$ cat config.mk
export PLATFORM = ihp-sg13g2
export DESIGN_NAME = logit_packer
export DESIGN_NICKNAME = d
export VERILOG_FILES = /design/src/rtl/logit_packer_pkg.sv /design/src/rtl/logit_packer.sv
export SDC_FILE = /design/constraint.sdc
export NUM_CORES = 1
export LEC_CHECK = 0
export BUFFER_PORTS_ARGS = -buffer_cell sg13g2_buf_2
export CORE_UTILIZATION = 63
export DETAILED_ROUTE_END_ITERATION = 7
export PLACE_DENSITY = 0.88
export SETUP_SLACK_MARGIN = 0.5
export SYNTH_ARGS = -nofsm -noshare
export SYNTH_HDL_FRONTEND = slang
export SYNTH_SLANG_ARGS = --single-unit
export TNS_END_PERCENT = 10
$ cat constraint.sdc
create_clock -name clk -period 2.8 [get_ports clk]
set_input_delay 0.42 -clock clk [delete_from_list [all_inputs] [get_ports clk]]
set_output_delay 0.42 -clock clk [all_outputs]
set_load 0.02 [all_outputs]
$ cat src/rtl/logit_packer_pkg.sv
// Shared definitions for logit_packer: class-count default, index width,
// pad value and FSM state encoding.
package logit_packer_pkg;

    localparam int unsigned NUM_CLASSES_DEF = 24;
    localparam int unsigned CLS_IDX_W       = 5;
    localparam int unsigned PAD_MAX_W       = 64;

    typedef enum logic [1:0] {
        ST_IDLE = 2'd0,
        ST_FILL = 2'd1,
        ST_EMIT = 2'd2
    } state_t;

    // All-ones filler for empty score slots; callers cast to their width.
    function automatic logic [PAD_MAX_W-1:0] pad_value();
        return '1;
    endfunction

endpackage

$ cat src/rtl/logit_packer.sv
// logit_packer: gathers NUM_CLASSES streamed class scores into one packed
// frame and presents it for a single cycle.
// Optional feature: define LOGIT_PACKER_ERRCNT_EN to count dropped/aborted
// frame events on err_cnt (saturating); otherwise err_cnt is tied to zero.
module logit_packer
    import logit_packer_pkg::*;
#(
    parameter int unsigned DATA_WIDTH  = 16,
    parameter int unsigned NUM_CLASSES = NUM_CLASSES_DEF
) (
    input  logic                              clk,
    input  logic                              resetn,
    input  logic [DATA_WIDTH-1:0]             s_data,
    input  logic                              s_valid,
    input  logic                              s_first,
    output logic                              s_ready,
    output logic [NUM_CLASSES*DATA_WIDTH-1:0] m_data,
    output logic                              m_valid,
    output logic                              busy,
    output logic [7:0]                        err_cnt
);

    localparam int unsigned CNT_W     = (NUM_CLASSES > 1) ? $clog2(NUM_CLASSES) : 1;
    localparam int unsigned FRAME_W   = NUM_CLASSES * DATA_WIDTH;
    localparam logic [CNT_W-1:0] LAST_SLOT = CNT_W'(NUM_CLASSES - 1);
    localparam logic [DATA_WIDTH-1:0] PAD  = DATA_WIDTH'(pad_value());

    state_t                 state;
    state_t                 state_next;
    logic [CNT_W-1:0]       cnt;
    logic [CNT_W-1:0]       cnt_next;
    logic [DATA_WIDTH-1:0]  slots      [NUM_CLASSES];
    logic [DATA_WIDTH-1:0]  slots_next [NUM_CLASSES];
    logic [FRAME_W-1:0]     frame_next;
    logic                   load_out;
    logic                   accept;

    // Ready is withheld during reset and for the single emit cycle.
    assign s_ready = resetn && (state != ST_EMIT);
    assign busy    = (state != ST_IDLE);
    assign accept  = s_valid && s_ready;

    // Next-state, slot counter and working-buffer update.
    always_comb begin
        state_next = state;
        cnt_next   = cnt;
        slots_next = slots;
        load_out   = 1'b0;
        case (state)
            ST_IDLE: begin
                if (accept && s_first) begin
                    slots_next[0] = s_data;
                    cnt_next      = CNT_W'(1);
                    state_next    = ST_FILL;
                end
            end
            ST_FILL: begin
                if (accept) begin
                    if (s_first) begin
                        slots_next    = '{default: PAD};
                        slots_next[0] = s_data;
                        cnt_next      = CNT_W'(1);
                    end else begin
                        slots_next[cnt] = s_data;
                        if (cnt == LAST_SLOT) begin
                            cnt_next   = '0;
                            state_next = ST_EMIT;
                            load_out   = 1'b1;
                        end else begin
                            cnt_next = cnt + CNT_W'(1);
                        end
                    end
                end
            end
            ST_EMIT: begin
                slots_next = '{default: PAD};
                cnt_next   = '0;
                state_next = ST_IDLE;
            end
            default: begin
                slots_next = '{default: PAD};
                cnt_next   = '0;
                state_next = ST_IDLE;
            end
        endcase
    end

    // Pack the post-write buffer so the final beat lands in the output frame.
    for (genvar g = 0; g < NUM_CLASSES; g++) begin : g_pack
        assign frame_next[g*DATA_WIDTH +: DATA_WIDTH] = slots_next[g];
    end

    // State register.
    always_ff @(posedge clk) begin
        if (!resetn) begin
            state <= ST_IDLE;
        end else begin
            state <= state_next;
        end
    end

    // Counter, working buffer and output frame registers.
    always_ff @(posedge clk) begin
        if (!resetn) begin
            cnt     <= '0;
            slots   <= '{default: PAD};
            m_data  <= '1;
            m_valid <= 1'b0;
        end else begin
            cnt     <= cnt_next;
            slots   <= slots_next;
            m_valid <= load_out;
            if (load_out) begin
                m_data <= frame_next;
            end
        end
    end

`ifdef LOGIT_PACKER_ERRCNT_EN
    logic       err_evt;
    logic [7:0] err_q;

    // Stray beat while idle, or a new frame start cutting a partial frame.
    always_comb begin
        err_evt = accept && (((state == ST_IDLE) && !s_first) ||
                             ((state == ST_FILL) &&  s_first));
    end

    // Saturating error event counter.
    always_ff @(posedge clk) begin
        if (!resetn) begin
            err_q <= 8'h00;
        end else if (err_evt && (err_q != 8'hFF)) begin
            err_q <= err_q + 8'd1;
        end
    end

    assign err_cnt = err_q;
`else
    assign err_cnt = 8'h00;
`endif

endmodule

$ cat ihp-sg13g2_excerpts/config.mk
# Some lines of ihp-sg13g2/config.mk
# The design's config.mk overrides what is set with ?=.
export DONT_USE_CELLS += \
sg13g2_lgcp_1 \
sg13g2_sighold \
sg13g2_slgcp_1 \
sg13g2_dfrbp_2
export MIN_ROUTING_LAYER    ?= Metal2
export MAX_ROUTING_LAYER    ?= Metal5
$ cat ihp-sg13g2_excerpts/tech.lef
# Some lines of ihp-sg13g2/lef/sg13g2_tech.lef
LAYER Metal2
  TYPE ROUTING ;
  DIRECTION VERTICAL ;
  PITCH 0.48 ;
  WIDTH 0.20 ;
END Metal2
LAYER Metal3
  TYPE ROUTING ;
  DIRECTION HORIZONTAL ;
  PITCH 0.42 ;
  WIDTH 0.20 ;
END Metal3
LAYER Metal4
  TYPE ROUTING ;
  DIRECTION VERTICAL ;
  PITCH 0.48 ;
  WIDTH 0.20 ;
END Metal4
LAYER Metal5
  TYPE ROUTING ;
  DIRECTION HORIZONTAL ;
  PITCH 0.42 ;
  WIDTH 0.20 ;
END Metal5
# Some lines of ihp-sg13g2/lef/sg13g2_stdcell.lef
SITE CoreSite
  CLASS CORE ;
  SIZE 0.48 BY 3.78 ;
END CoreSite
$ cat ihp-sg13g2_excerpts/setRC.tcl
# Some lines of ihp-sg13g2/setRC.tcl
# kohm/um and pF/um, for estimates until the routed wires are extracted.
set_layer_rc -layer Metal2 -resistance 2.53519E-03 -capacitance 1.69121E-04
set_layer_rc -layer Metal3 -resistance 1.54329E-03 -capacitance 1.82832E-04
set_layer_rc -layer Metal4 -resistance 6.31424E-04 -capacitance 1.66454E-04
set_layer_rc -layer Metal5 -resistance 6.84051E-04 -capacitance 8.57431E-05
set_wire_rc -signal -resistance 2.07259E-03 -capacitance 1.73072E-04
set_wire_rc -clock -resistance 2.48603E-03 -capacitance 1.44812E-04
$ cat ihp-sg13g2_excerpts/cells.lib
/* Parts of the Liberty data used for synthesis and timing (excerpt, values as in the source). It
   holds, for a selection of cell families, the type with the most total area after synthesis (run
   1). It also covers part of the worst setup path after layout (run 1). Some of that path's arcs
   have their delay table, with only the index points near the path's slews and loads. Of an arc's
   conditions, only those that set its delay on the path are kept. The other tables are samples, cut
   to their first index points. Everything else is left out. */
/* ihp-sg13g2/lib/sg13g2_stdcell_typ_1p20V_25C.lib */
library (sg13g2_stdcell_typ_1p20V_25C) {
  delay_model : table_lookup;
  capacitive_load_unit (1,pf);
  leakage_power_unit : "1pW";
  time_unit : "1ns";
  voltage_unit : "1V";
  input_threshold_pct_fall : 50;
  input_threshold_pct_rise : 50;
  nom_temperature : 25;
  nom_voltage : 1.2;
  output_threshold_pct_fall : 50;
  output_threshold_pct_rise : 50;
  slew_lower_threshold_pct_fall : 20;
  slew_lower_threshold_pct_rise : 20;
  slew_upper_threshold_pct_fall : 80;
  slew_upper_threshold_pct_rise : 80;
  operating_conditions (sg13g2_stdcell_typ_1p20V_25C) {
    process : 1;
    temperature : 25;
    voltage : 1.2;
  }
  lu_table_template (TIMING_DELAY_7x7ds1) {
    variable_1 : input_net_transition;
    variable_2 : total_output_net_capacitance;
  }
  power_lut_template (passive_POWER_7x1ds1) {
    variable_1 : input_transition_time;
  }
  cell (sg13g2_a21o_1) {
    area : 12.7008;
    pin (X) {
      direction : "output";
      function : "((A1*A2)+B1)";
      timing () {
        related_pin : "A2";
        timing_sense : positive_unate;
        timing_type : combinational;
        when : "!B1";
        cell_rise (TIMING_DELAY_7x7ds1) {
          index_1 ("0.0186, 0.0966");
          index_2 ("0.0234, 0.039");
          values ( \
            "0.155278, 0.199183", \
            "0.188922, 0.232824" \
          );
        }
      }
    }
    pin (A1) {
      direction : "input";
      capacitance : 0.00271758;
    }
    pin (A2) {
      direction : "input";
      capacitance : 0.00280734;
    }
    pin (B1) {
      direction : "input";
      capacitance : 0.00263163;
    }
  }
  cell (sg13g2_buf_1) {
    area : 7.2576;
    pin (X) {
      direction : "output";
      function : "A";
      timing () {
        related_pin : "A";
        timing_sense : positive_unate;
        timing_type : combinational;
        cell_rise (TIMING_DELAY_7x7ds1) {
          index_1 ("0.0966, 0.174");
          index_2 ("0.0234, 0.039");
          values ( \
            "0.149228, 0.192875", \
            "0.170779, 0.214343" \
          );
        }
      }
    }
    pin (A) {
      direction : "input";
      capacitance : 0.00226339;
    }
  }
  cell (sg13g2_dfrbpq_1) {
    area : 48.9888;
    cell_leakage_power : 510.516;
    pin (Q) {
      direction : "output";
      function : "IQ";
      timing () {
        related_pin : "CLK";
        timing_sense : non_unate;
        timing_type : rising_edge;
        cell_rise (TIMING_DELAY_7x7ds1) {
          index_1 ("0.0186, 0.0966, 0.174");
          index_2 ("0.0234, 0.039, 0.0648, 0.108");
          values ( \
            "0.221556, 0.264872, 0.336742, 0.456284", \
            "0.259702, 0.303134, 0.374646, 0.494267", \
            "0.28525, 0.328671, 0.400172, 0.519756" \
          );
        }
      }
    }
    pin (CLK) {
      direction : "input";
      capacitance : 0.00276968;
      internal_power () {
        rise_power (passive_POWER_7x1ds1) {
          index_1 ("0.0186, 0.0966, 0.174");
          values ( \
            "0.0110468, 0.0106605, 0.0106869" \
          );
        }
      }
    }
    pin (D) {
      direction : "input";
      capacitance : 0.00141962;
    }
    pin (RESET_B) {
      direction : "input";
      capacitance : 0.00508666;
    }
    ff (IQ,IQN) {
      clear : "RESET_B'";
      clocked_on : "CLK";
      next_state : "D";
    }
  }
  cell (sg13g2_mux2_1) {
    area : 18.144;
    cell_leakage_power : 246.339;
    pin (X) {
      direction : "output";
      function : "(!S*A0)+(S*A1)";
    }
    pin (A0) {
      direction : "input";
      capacitance : 0.00278055;
    }
    pin (A1) {
      direction : "input";
      capacitance : 0.00288461;
    }
    pin (S) {
      direction : "input";
      capacitance : 0.00505031;
    }
  }
  cell (sg13g2_nor2b_1) {
    area : 9.072;
    pin (Y) {
      direction : "output";
      function : "!(A+!B_N)";
      timing () {
        related_pin : "B_N";
        timing_sense : positive_unate;
        timing_type : combinational;
        cell_rise (TIMING_DELAY_7x7ds1) {
          index_1 ("0.0966, 0.174");
          index_2 ("0.001, 0.0234");
          values ( \
            "0.105429, 0.236985", \
            "0.126989, 0.258726" \
          );
        }
      }
    }
    pin (A) {
      direction : "input";
      capacitance : 0.00292348;
    }
    pin (B_N) {
      direction : "input";
      capacitance : 0.00226593;
    }
  }
  cell (sg13g2_o21ai_1) {
    area : 9.072;
    cell_leakage_power : 126.64;
    pin (Y) {
      direction : "output";
      function : "!((A1+A2)*B1)";
      timing () {
        related_pin : "B1";
        timing_sense : negative_unate;
        timing_type : combinational;
        when : "(!A1 * A2)";
        cell_rise (TIMING_DELAY_7x7ds1) {
          index_1 ("0.174, 0.3294");
          index_2 ("0.001, 0.0234, 0.039");
          values ( \
            "0.0625123, 0.18345, 0.241251", \
            "0.0802571, 0.241576, 0.311932" \
          );
        }
      }
    }
    pin (A1) {
      direction : "input";
      capacitance : 0.00337155;
    }
    pin (A2) {
      direction : "input";
      capacitance : 0.0033406;
    }
    pin (B1) {
      direction : "input";
      capacitance : 0.00320963;
    }
  }
}
# The excerpt's cells in the synthesized netlist (run 1)
[synth_cell_usage] cell="dfrbpq_1" n=760 area_um2=37231.5
[synth_cell_usage] cell="o21ai_1" n=685 area_um2=6214.3
[synth_cell_usage] cell="mux2_1" n=224 area_um2=4064.3
[synth_cell_usage] cell="a21o_1" n=112 area_um2=1422.5
[synth_cell_usage] cell="buf_1" n=120 area_um2=870.9
[synth_cell_usage] cell="nor2b_1" n=3 area_um2=27.2
[synth_cell_usage] cell="other types (25)" n=1605 area_um2=15241.8
[synth_cell_usage] cell="total" n=3509 area_um2=65072.4

# Worst setup path after layout (run 1), arc by arc
# With extracted wires. A load is pins plus wire; the timer also models wire resistance, so a delay can differ from the table's value at that load.
[layout_launch] path_type="register -> register" launch_clock_arrival_ns=0.3416
[layout_path_arcs] cell="dfrbpq_1" pins="CLK to Q" edges="rise to rise" wire_delay_in_ns=0.0000 input_slew_ns=0.0249 load_pF=0.0400 arc_delay_ns=0.2706 t_out_ns=0.6122
[layout_path_arcs] cell="nor2b_1" pins="B_N to Y" edges="rise to rise" wire_delay_in_ns=0.0001 input_slew_ns=0.1673 load_pF=0.0140 arc_delay_ns=0.2018 t_out_ns=0.8141
[layout_path_arcs] cell="buf_1" pins="A to X" edges="rise to rise" wire_delay_in_ns=0.0001 input_slew_ns=0.1462 load_pF=0.0322 arc_delay_ns=0.1875 t_out_ns=1.0017
[layout_path_arcs] cell="buf_1" pins="A to X" edges="rise to rise" wire_delay_in_ns=0.0005 input_slew_ns=0.1374 load_pF=0.0322 arc_delay_ns=0.1850 t_out_ns=1.1872
[layout_path_arcs] cell="nand3_1" pins="C to Y" edges="rise to fall" wire_delay_in_ns=0.0002 input_slew_ns=0.1371 load_pF=0.0562 arc_delay_ns=0.4335 t_out_ns=1.6209
[layout_path_arcs] cell="buf_1" pins="A to X" edges="fall to fall" wire_delay_in_ns=0.0020 input_slew_ns=0.4722 load_pF=0.0896 arc_delay_ns=0.3574 t_out_ns=1.9802
[layout_path_arcs] cell="o21ai_1" pins="B1 to Y" edges="fall to rise" wire_delay_in_ns=0.0074 input_slew_ns=0.2822 load_pF=0.0039 arc_delay_ns=0.0942 t_out_ns=2.0818
[layout_path_arcs] cell="a21o_1" pins="A2 to X" edges="rise to rise" wire_delay_in_ns=0.0000 input_slew_ns=0.0832 load_pF=0.0279 arc_delay_ns=0.1953 t_out_ns=2.2772
[layout_path_arcs] cell="o21ai_1" pins="A2 to Y" edges="rise to fall" wire_delay_in_ns=0.0009 input_slew_ns=0.1220 load_pF=0.0041 arc_delay_ns=0.0822 t_out_ns=2.3602
[layout_path_end] arrival_ns=2.3602 required_ns=3.0156 path_slack_ns=0.6554

==> results of run 1 <==
-- sequential cells by signal, summed over array words and instances, names as in the netlist --
register / cells
state: 2
slots: 368
m_valid: 1
m_data: 384
cnt: 5
-- layout make-up --
cell class / instances / area, um2
Multi-Input combinational cell: 2308 / 22300
Timing Repair Buffer: 920 / 7480
Inverter: 54 / 299
Sequential cell: 760 / 37200
Tie cell: 768 / 5570
Clock buffer: 113 / 5130
Fill cell: 3836 / 24000
-- critical path, cell delays in order (launching register included) --
cell	delay [ns]
dfrbpq_1	0.27
nor2b_1	0.20
buf_1	0.19
buf_1	0.18
nand3_1	0.43
buf_1	0.36
o21ai_1	0.09
a21o_1	0.20
o21ai_1	0.08
-- final timing paths --
path / start / to / slack [ns] / cells past startpoint
max reg2reg: state[0] / m_data[360] / 0.66 / 8
max: state[0] / m_data[360] / 0.66 / 8
min reg2reg: slots[372] / slots[372] / 0.29 / 2
min: slots[372] / slots[372] / 0.29 / 2
-- power by group --
group / internal [W] / switching (W) / total (W)
logic: 0.000109 / 0.000523 / 0.000633
clock network: 0.00586 / 0.00319 / 0.00905
registers: 0.0132 / 0.00000824 / 0.0132
-- what timing repair did --
| item | in CTS | in global routing |
|---|---|---|
| resized for setup | 0 | 1 |
| hold buffers | 0 | 0 |
| setup endpoints to repair | 0 | 1 |
-- per-layer routing --
layer / track usage / share of wire
Metal5: 0.000350 / 0.00094
Metal4: 0.0103 / 0.062
Metal3: 0.256 / 0.46
Metal2: 0.366 / 0.47
-- kinds of logic after synthesis --
group,after synthesis,synth area share
other,2,0.000223
XOR/XNOR,1,0.000223
flip-flops,760,0.572
multiplexers,224,0.0625
buffers and inverters,439,0.0853
AO/OA/AOI/OAI,1165,0.169
AND/OR/NAND/NOR,918,0.110
-- layout by cell type (no fill, tap or decap), types with 53 or more instances in the layout --
cell	Yosys	layout
dfrbpq_1	760	760
tiehi	1	760
o21ai_1	685	685
buf_1	120	492
nand2_1	456	456
buf_2	112	424
a21oi_1	341	341
nor2_1	232	232
mux2_1	224	224
nor3_1	115	115
buf_16	31	113
a21o_1	112	112
nand3_1	71	71
inv_1	53	53
-- per-stage QoR --
step                      instances  total power (W)  utilization  cell area, um2  setup slack, ns
after floorplan                4275           0.0137            -           70600             1.34
after global routing           4923           0.0233        0.765           78000            0.511
after global placement         4810           0.0138        0.715           72900            0.443
after CTS                      4923           0.0228        0.765           78000            0.564
final                          4923           0.0229        0.765           78000            0.655
after detailed placement       4810           0.0138        0.715           72900            0.417
==> results.py, run 1 <==
metrics = {
    "floorplanning": {
        "n_tap_cell": 0,
        "top_level_ports": 415,
        "num_rows": 84,
        "die_area_um2": 127000,
        "die_h_um": 356,
        "start_util": 0.638,
        "coreArea_um2": 102000,
        "die_w_um": 356,
    },
    "critical_path": {
        "critPathCaptureType": "flip-flop",
        "worstPathRequired_ns": 3.02,
        "critical_path_class": "reg -> reg",
        "startpoint_type": "flip-flop",
        "cp_max_fo": 8,
        "cp.arrival_ns": 2.36,
    },
    "synthesis": {
        "ys_types": 31,
        "yosysWarnings": 1,
        "synth_most_common_cell": "dfrbpq_1",
        "yosys-top-cells-area": "dfrbpq_1 57%, o21ai_1 9.5%, mux2_1 6.2%",
        "syn_avg_cell_area_um2": 18.5,
        "ys_seq_elements": 760,
        "synth_cells": 3509,
        "yosysTopAreaCellShare": 0.572,
        "syn_area_um2": 65100,
        "ys.flop_type": "dfrbpq_1",
        "synth.largest_area_cell": "dfrbpq_1",
        "netlist_top_cells_count": "760 x dfrbpq_1, 685 x o21ai_1, 456 x nand2_1",
        "seq_area_frac_synth": 0.572,
    },
    "run_status": {
        "outcome": "finished with violations",
        "violations": "max-fanout violations",
    },
    "timing": {
        "drv_fanout": 1,
        "finalCritPeriodShare": 0.766,
        "maxSlewViolCount": 0,
        "whs_ns": 0.292,
        "max_freq_mhz": 466,
        "finalSetupViolCount": 0,
        "fin_tns_setup_ns": 0,
        "finalHoldViolCount": 0,
        "finClkSkew_ns": 0.00669,
        "worstMarginPinSlew_ns": 0.855,
        "rsz0062_at_grt": "false",
        "min_period_ns": 2.14,
        "slew_headroom": 0.659,
    },
    "drt": {
        "wl_metal3_mm": 72.4,
        "viasPerCell": 6.14,
        "drc": 0,
        "wirelength_mm": 156,
        "vias": 30200,
        "detail-route-antenna-nets": 0,
        "wl_metal2_mm": 73.7,
        "wl_per_cell_um": 31.7,
        "dr_wl_metal4_mm": 9.64,
        "drtIter0Drc": 2253,
        "first_pass_iters": 5,
    },
    "clocking": {
        "clk_pin_slew_ns": 0.02,
        "cts_tree": "built",
        "insertion_delay_ns": 0.34,
        "numCtsBuffers": 112,
        "postCtsSetupRepairBufs": 0,
        "cts_root_buf": "buf_16",
        "cts_num_sinks": 760,
        "ctsHtreeMaxLevel": 4,
        "cts_buffer_depth": 3,
    },
    "grt": {
        "gr-usage-all-layers": 0.156,
        "grt_max_degree": 17,
        "grt_pass1_vias": 29700,
        "antenna_found_initial": 0,
        "grt_pass1_wl_mm": 230,
        "grt-ovfl-total": 0,
    },
    "layout": {
        "area_delta_synth_final_pct": 19.8,
        "nets": 4944,
        "num_antenna_cells": 0,
        "layout-drive-gt1-share": 0.111,
    },
    "pwr": {
        "power_per_cell_area_nw_per_um2": 293,
        "ir_worst_vdd_mv": 9.72,
        "p_leak_nw": 2120,
    },
    "job": {
        "drv_cap": 0,
    },
    "placed_design": {
        "place.gp.congestion": 0.559,
        "dp_hpwl_mm": 113,
        "port_buffers": 406,
    },
    "hold_path": {
        "hp-class": "reg -> reg",
    },
}
No activity file was read; power rests on OpenSTA's default activity.
==> run 2, diff against run 1 <==
CORE_UTILIZATION = 53   (was 63)
PLACE_DENSITY = 0.79   (was 0.88)
clock period = 1.95 ns   (was 2.8 ns; I/O delays follow)
==> results.py, run 2 (same netlist as run 1, synthesis figures left out) <==
metrics = {
    "clocking": {
        "hold_buffers": 0,
        "cts_root_buf": "buf_16",
        "ctsHtreeMaxLevel": 4,
        "cts_buffer_depth": 3,
        "insertion_delay_ns": 0.35,
        "cts_tree": "built",
        "cts_num_sinks": 760,
        "clk_pin_slew_ns": 0.03,
        "numCtsBuffers": 112,
    },
    "grt": {
        "gr-usage-all-layers": 0.127,
        "antenna_found_initial": 0,
        "grt_max_degree": 17,
        "grt-ovfl-total": 0,
        "grt_pass1_wl_mm": 220,
        "grt_pass1_vias": 28800,
    },
    "timing": {
        "worstMarginPinSlew_ns": 0.244,
        "finalSetupViolCount": 0,
        "rsz0062_at_grt": "true",
        "drv_fanout": 1,
        "slew_headroom": 0.903,
        "max_freq_mhz": 683,
        "finClkSkew_ns": 0.0120,
        "finalHoldViolCount": 0,
        "finalCritPeriodShare": 0.751,
        "maxSlewViolCount": 0,
        "min_period_ns": 1.46,
    },
    "pwr": {
        "p_leak_nw": 3150,
        "internal_power_w": 0.0275,
        "switchingPower_w": 0.00528,
        "power_per_cell_area_nw_per_um2": 408,
        "power_w": 0.0328,
        "ir_worst_vdd_mv": 13.9,
        "pwr-share-comb": 0.029,
        "pwr-share-seq": 0.577,
        "switching_share": 0.161,
        "p_clk_frac": 0.394,
    },
    "critical_path": {
        "startpoint_type": "flip-flop",
        "slowest_stage": "dfrbpq_2",
        "critical_path.top_delay_family": "compound AO/OA/AOI/OAI gates",
        "worst_path_most_repeated_cell": "buf_1",
        "r2r-start": "state[0]",
        "critPathCaptureType": "flip-flop",
        "critical_path_class": "reg -> reg",
        "worstPathRequired_ns": 2.16,
        "worst-path-buf-inv": 3,
        "crit_chain": "buf_1 > nand2b_1 > buf_1 > nand3_1 > o21ai_1 > a21oi_2 > buf_1 > a22oi_1",
        "critPathLaunch": "state[0]",
        "slowest_delay_ns": 0.23,
        "cp.arrival_ns": 1.67,
        "cp_max_fo": 8,
    },
    "floorplanning": {
        "die_w_um": 385,
        "start_util": 0.535,
        "n_tap_cell": 0,
        "top_level_ports": 415,
        "die_area_um2": 149000,
        "coreArea_um2": 122000,
        "die_h_um": 385,
        "num_rows": 92,
    },
    "drt": {
        "drtIter0Drc": 2002,
        "drc": 0,
        "first_pass_iters": 5,
        "vias": 29300,
        "viasPerCell": 5.84,
        "wl_per_cell_um": 29.9,
        "wirelength_mm": 150,
        "detail-route-antenna-nets": 0,
    },
    "layout": {
        "final_cell_mix": "760 x tiehi, 754 x dfrbpq_1, 685 x o21ai_1, 527 x buf_2, 444 x nand2_1",
        "fill_cells": 5697,
        "final_common_cell": "tiehi",
        "top_regs": "m_data x384, slots x368, cnt x5",
        "largest_reg_flops": 384,
        "postLayoutCoreUtil": 0.662,
        "design_area_um2": 80500,
        "seqCellArea_um2": 37200,
        "num_antenna_cells": 0,
        "nets": 5046,
        "layout-drive-gt1-share": 0.171,
        "area_delta_synth_final_pct": 23.7,
        "top_register": "m_data",
        "multi_input_area_um2": 22500,
    },
    "job": {
        "drv_cap": 0,
    },
    "hold_path": {
        "hp-class": "in -> reg",
        "hold_start": "s_data[7]",
    },
    "run_status": {
        "outcome": "finished with violations",
        "violations": "max-fanout violations",
    },
    "placed_design": {
        "dp_hpwl_mm": 114,
        "place.gp.congestion": 0.538,
        "placedInstanceArea_um2": 73700,
        "port_buffers": 406,
    },
}
==> run 2: changes by cell type in the layout (fill, tap and decap cells not counted), moves of 17 or more <==
cell	previous run	this run
a21oi_1	341	324
a21oi_2	0	17
buf_1	492	343
buf_2	424	527
buf_4	3	121
buf_8	1	31
==> run 2: area by class of cell <==
type / count / share of cell area
tie: 768 / 0.0692
clock buffer: 113 / 0.0637
inverter: 54 / 0.00376
timing repair buffer: 1022 / 0.121
sequential: 760 / 0.463
multi-input combinational: 2308 / 0.279
==> run 2: power groups by stage <==
| stage | registers, W | clock network, W | logic, W |
|---|---|---|---|
| after floorplan | 0.0191 | 0 | 0.000576 |
| after global placement | 0.0191 | 0 | 0.000858 |
| after detailed placement | 0.0191 | 0 | 0.000874 |
| after CTS | 0.0189 | 0.0130 | 0.000901 |
| after global routing | 0.0189 | 0.0135 | 0.00107 |
| final | 0.0189 | 0.0129 | 0.000966 |
==> run 2: repair_timing <==
action	CTS	global route
setup buffers	21	26
gates resized for setup	116	207
setup endpoints to repair	748	683
pin swaps	14	9
==> run 2: path summary, 6_finish.rpt <==
path,end,slack (ns),cells past startpoint
max reg2reg,slots[74],0.49,8
min reg2reg,slots[368],0.29,2
max,slots[74],0.49,8
min,m_data[375],0.16,3
==> run 2: routing by layer <==
layer | track usage | wire length (um) | part of all wire
Metal2 | 0.316 | 77600 | 0.52
Metal3 | 0.201 | 65900 | 0.44
Metal4 | 0.00228 | 6780 | 0.045
Metal5 | 0 | 47 | 0.00031
==> run 2: worst min-delay path, delay by kind of cell <==
| kind | cells | cell delay, ns |
|---|---|---|
| AND/OR/NAND/NOR | 2 | 0.09 |
| buffers and inverters | 1 | 0.06 |
==> run 2: stage by stage <==
step                setup TNS, ns  hold slack (ns)  std cells  worst slack, ns
CTS                             0           0.0819       4999            0.436
finish                          0            0.160       5025            0.486
detailed placement        -0.0601            0.277       4865          -0.0230
global route                    0           0.0879       5025            0.418
global placement                0            0.276       4863           0.0137
floorplan                       0            0.263       4275            0.615
==> run 3, diff against run 2 <==
CORE_UTILIZATION = 58   (was 53)
PLACE_DENSITY = 0.82   (was 0.79)
clock period = 1.47 ns   (was 1.95 ns; I/O delays follow)
==> results.py, run 3 (same netlist as run 1, synthesis figures left out) <==
metrics = {
    "layout": {
        "final_cell_mix": "760 x tiehi, 753 x dfrbpq_1, 685 x o21ai_1, 519 x buf_2, 425 x nand2_1",
        "layout-drive-gt1-share": 0.230,
        "area_delta_synth_final_pct": 33.3,
        "final_cells": 5161,
        "final_common_cell": "tiehi",
        "seqCellArea_um2": 37200,
        "num_antenna_cells": 0,
        "design_area_um2": 86700,
        "multi_input_area_um2": 23300,
        "top_register": "m_data",
        "largest_reg_flops": 384,
        "nets": 5182,
        "fill_cells": 3811,
        "top_regs": "m_data x384, slots x368, cnt x5",
    },
    "clocking": {
        "cts_num_sinks": 760,
        "ctsHtreeMaxLevel": 4,
        "cts_tree": "built",
        "cts_root_buf": "buf_16",
        "clk_pin_slew_ns": 0.03,
        "insertion_delay_ns": 0.35,
        "cts_buffer_depth": 3,
        "numCtsBuffers": 112,
    },
    "floorplanning": {
        "start_util": 0.585,
        "die_h_um": 370,
        "n_tap_cell": 0,
        "die_w_um": 370,
        "top_level_ports": 415,
        "num_rows": 88,
        "die_area_um2": 137000,
        "coreArea_um2": 111000,
    },
    "critical_path": {
        "r2r-start": "state[1]",
        "crit_end": "m_data[11]",
        "critPathLaunch": "state[1]",
        "reg2reg_depth": 11,
        "startpoint_type": "flip-flop",
        "regToRegEndpoint": "m_data[11]",
        "cp.arrival_ns": 1.68,
        "cp_max_fo": 8,
        "critical_path_class": "reg -> reg",
        "critPathCaptureType": "flip-flop",
        "worstPathRequired_ns": 1.64,
        "regToRegSetupSlack_ns": -0.04,
    },
    "timing": {
        "slew_headroom": 0.884,
        "worstMarginPinSlew_ns": 0.291,
        "finalCritPeriodShare": 1.03,
        "rsz0062_at_grt": "true",
        "finalHoldViolCount": 0,
        "maxSlewViolCount": 0,
        "finalSetupViolCount": 11,
        "drv_fanout": 1,
        "finClkSkew_ns": 0.00997,
        "min_period_ns": 1.51,
        "setup_slack_ns": -0.0441,
        "max_freq_mhz": 660,
    },
    "pwr": {
        "p_clk_frac": 0.393,
        "internal_power_w": 0.0367,
        "pwr-share-seq": 0.571,
        "switching_share": 0.164,
        "ir_worst_vdd_mv": 7.61,
        "pwr-share-comb": 0.036,
        "power_per_cell_area_nw_per_um2": 507,
        "switchingPower_w": 0.00722,
        "power_w": 0.0440,
        "p_leak_nw": 2400,
    },
    "placed_design": {
        "dp_hpwl_mm": 113,
        "placedInstanceArea_um2": 76300,
        "placed_cells": 4938,
        "place_ws_ns": -0.296,
        "place.gp.congestion": 0.534,
        "port_buffers": 406,
    },
    "drt": {
        "viasPerCell": 6.18,
        "wirelength_mm": 165,
        "vias": 31900,
        "wl_per_cell_um": 32.0,
        "drtIter0Drc": 2252,
        "detail-route-antenna-nets": 0,
        "first_pass_iters": 5,
        "drc": 0,
    },
    "grt": {
        "antenna_found_initial": 0,
        "grt_pass1_vias": 29800,
        "gr-usage-all-layers": 0.142,
        "grt-ovfl-total": 0,
        "grt_pass1_wl_mm": 228,
        "grt_max_degree": 17,
    },
    "run_status": {
        "violations": "max-fanout violations, negative setup slack",
        "outcome": "finished with violations",
    },
    "job": {
        "drv_cap": 0,
    },
    "hold_path": {
        "hp-class": "in -> reg",
    },
}
==> run 3: cell count changes in the layout (fill, tap and decap cells not counted), sizes merged <==
cell / delta
buf: +135
dlygate4sd3: +1
==> run 3: worst min-delay path by stage <==
| stage | from | end | slack [ns] | depth (start not counted) |
|---|---|---|---|---|
| final | s_data[11] | m_data[379] | 0.08 | 3 |
| after global placement | slots[369] | slots[369] | 0.28 | 2 |
| after floorplan | slots[368] | slots[368] | 0.26 | 2 |
| after global routing | s_data[13] | m_data[381] | 0.02 | 3 |
| after CTS | s_data[5] | m_data[373] | 0.002 | 3 |
| after detailed placement | slots[382] | slots[382] | 0.28 | 2 |
==> run 3: power by group through the flow <==
stage | registers [W] | logic, W | clock network (W)
floorplan | 0.0253 | 0.000775 | 0
global placement | 0.0253 | 0.00126 | 0
detailed placement | 0.0253 | 0.00128 | 0
CTS | 0.0251 | 0.00137 | 0.0171
global route | 0.0251 | 0.00170 | 0.0179
finish | 0.0251 | 0.00157 | 0.0173
==> run 3: cell type report <==
cell class	count	area share
sequential	760	0.429
tie	768	0.0643
timing repair buffer	1158	0.175
inverter	54	0.00360
clock buffer	113	0.0591
multi-input combinational	2308	0.269
==> run 3: repair_timing <==
action / in CTS / in global routing
endpoints found under the hold margin: 1 / 0
endpoints found under the setup margin: 775 / 843
gates resized for setup: 255 / 359
hold buffers: 1 / 0
setup buffers: 65 / 44
pin swaps: 52 / 73
==> run 3: through the flow <==
step                      utilization  TNS, ns  hold slack (ns)
after floorplan                     -        0            0.263
after global placement          0.685   -25.85            0.278
after detailed placement        0.685   -34.01            0.278
after CTS                       0.755        0          0.00203
after global routing            0.779    -3.56           0.0218
final                           0.779   -0.187           0.0836
==> run 3: critical path: stages (launching register included) <==
cell and delay, ns:
dfrbpq_2 0.20, buf_8 0.08, nand2b_2 0.11, buf_1 0.08, nor2_2 0.07, nand3b_1 0.13, buf_8 0.12, buf_16 0.09
buf_16 0.09, buf_4 0.10, nand2_1 0.06, nand3_1 0.20
==> run 3: per-layer routing <==
metal,routed length [um],GRT usage
Metal4,11400,0.00666
Metal2,84700,0.357
Metal3,69000,0.219
Metal5,146,0
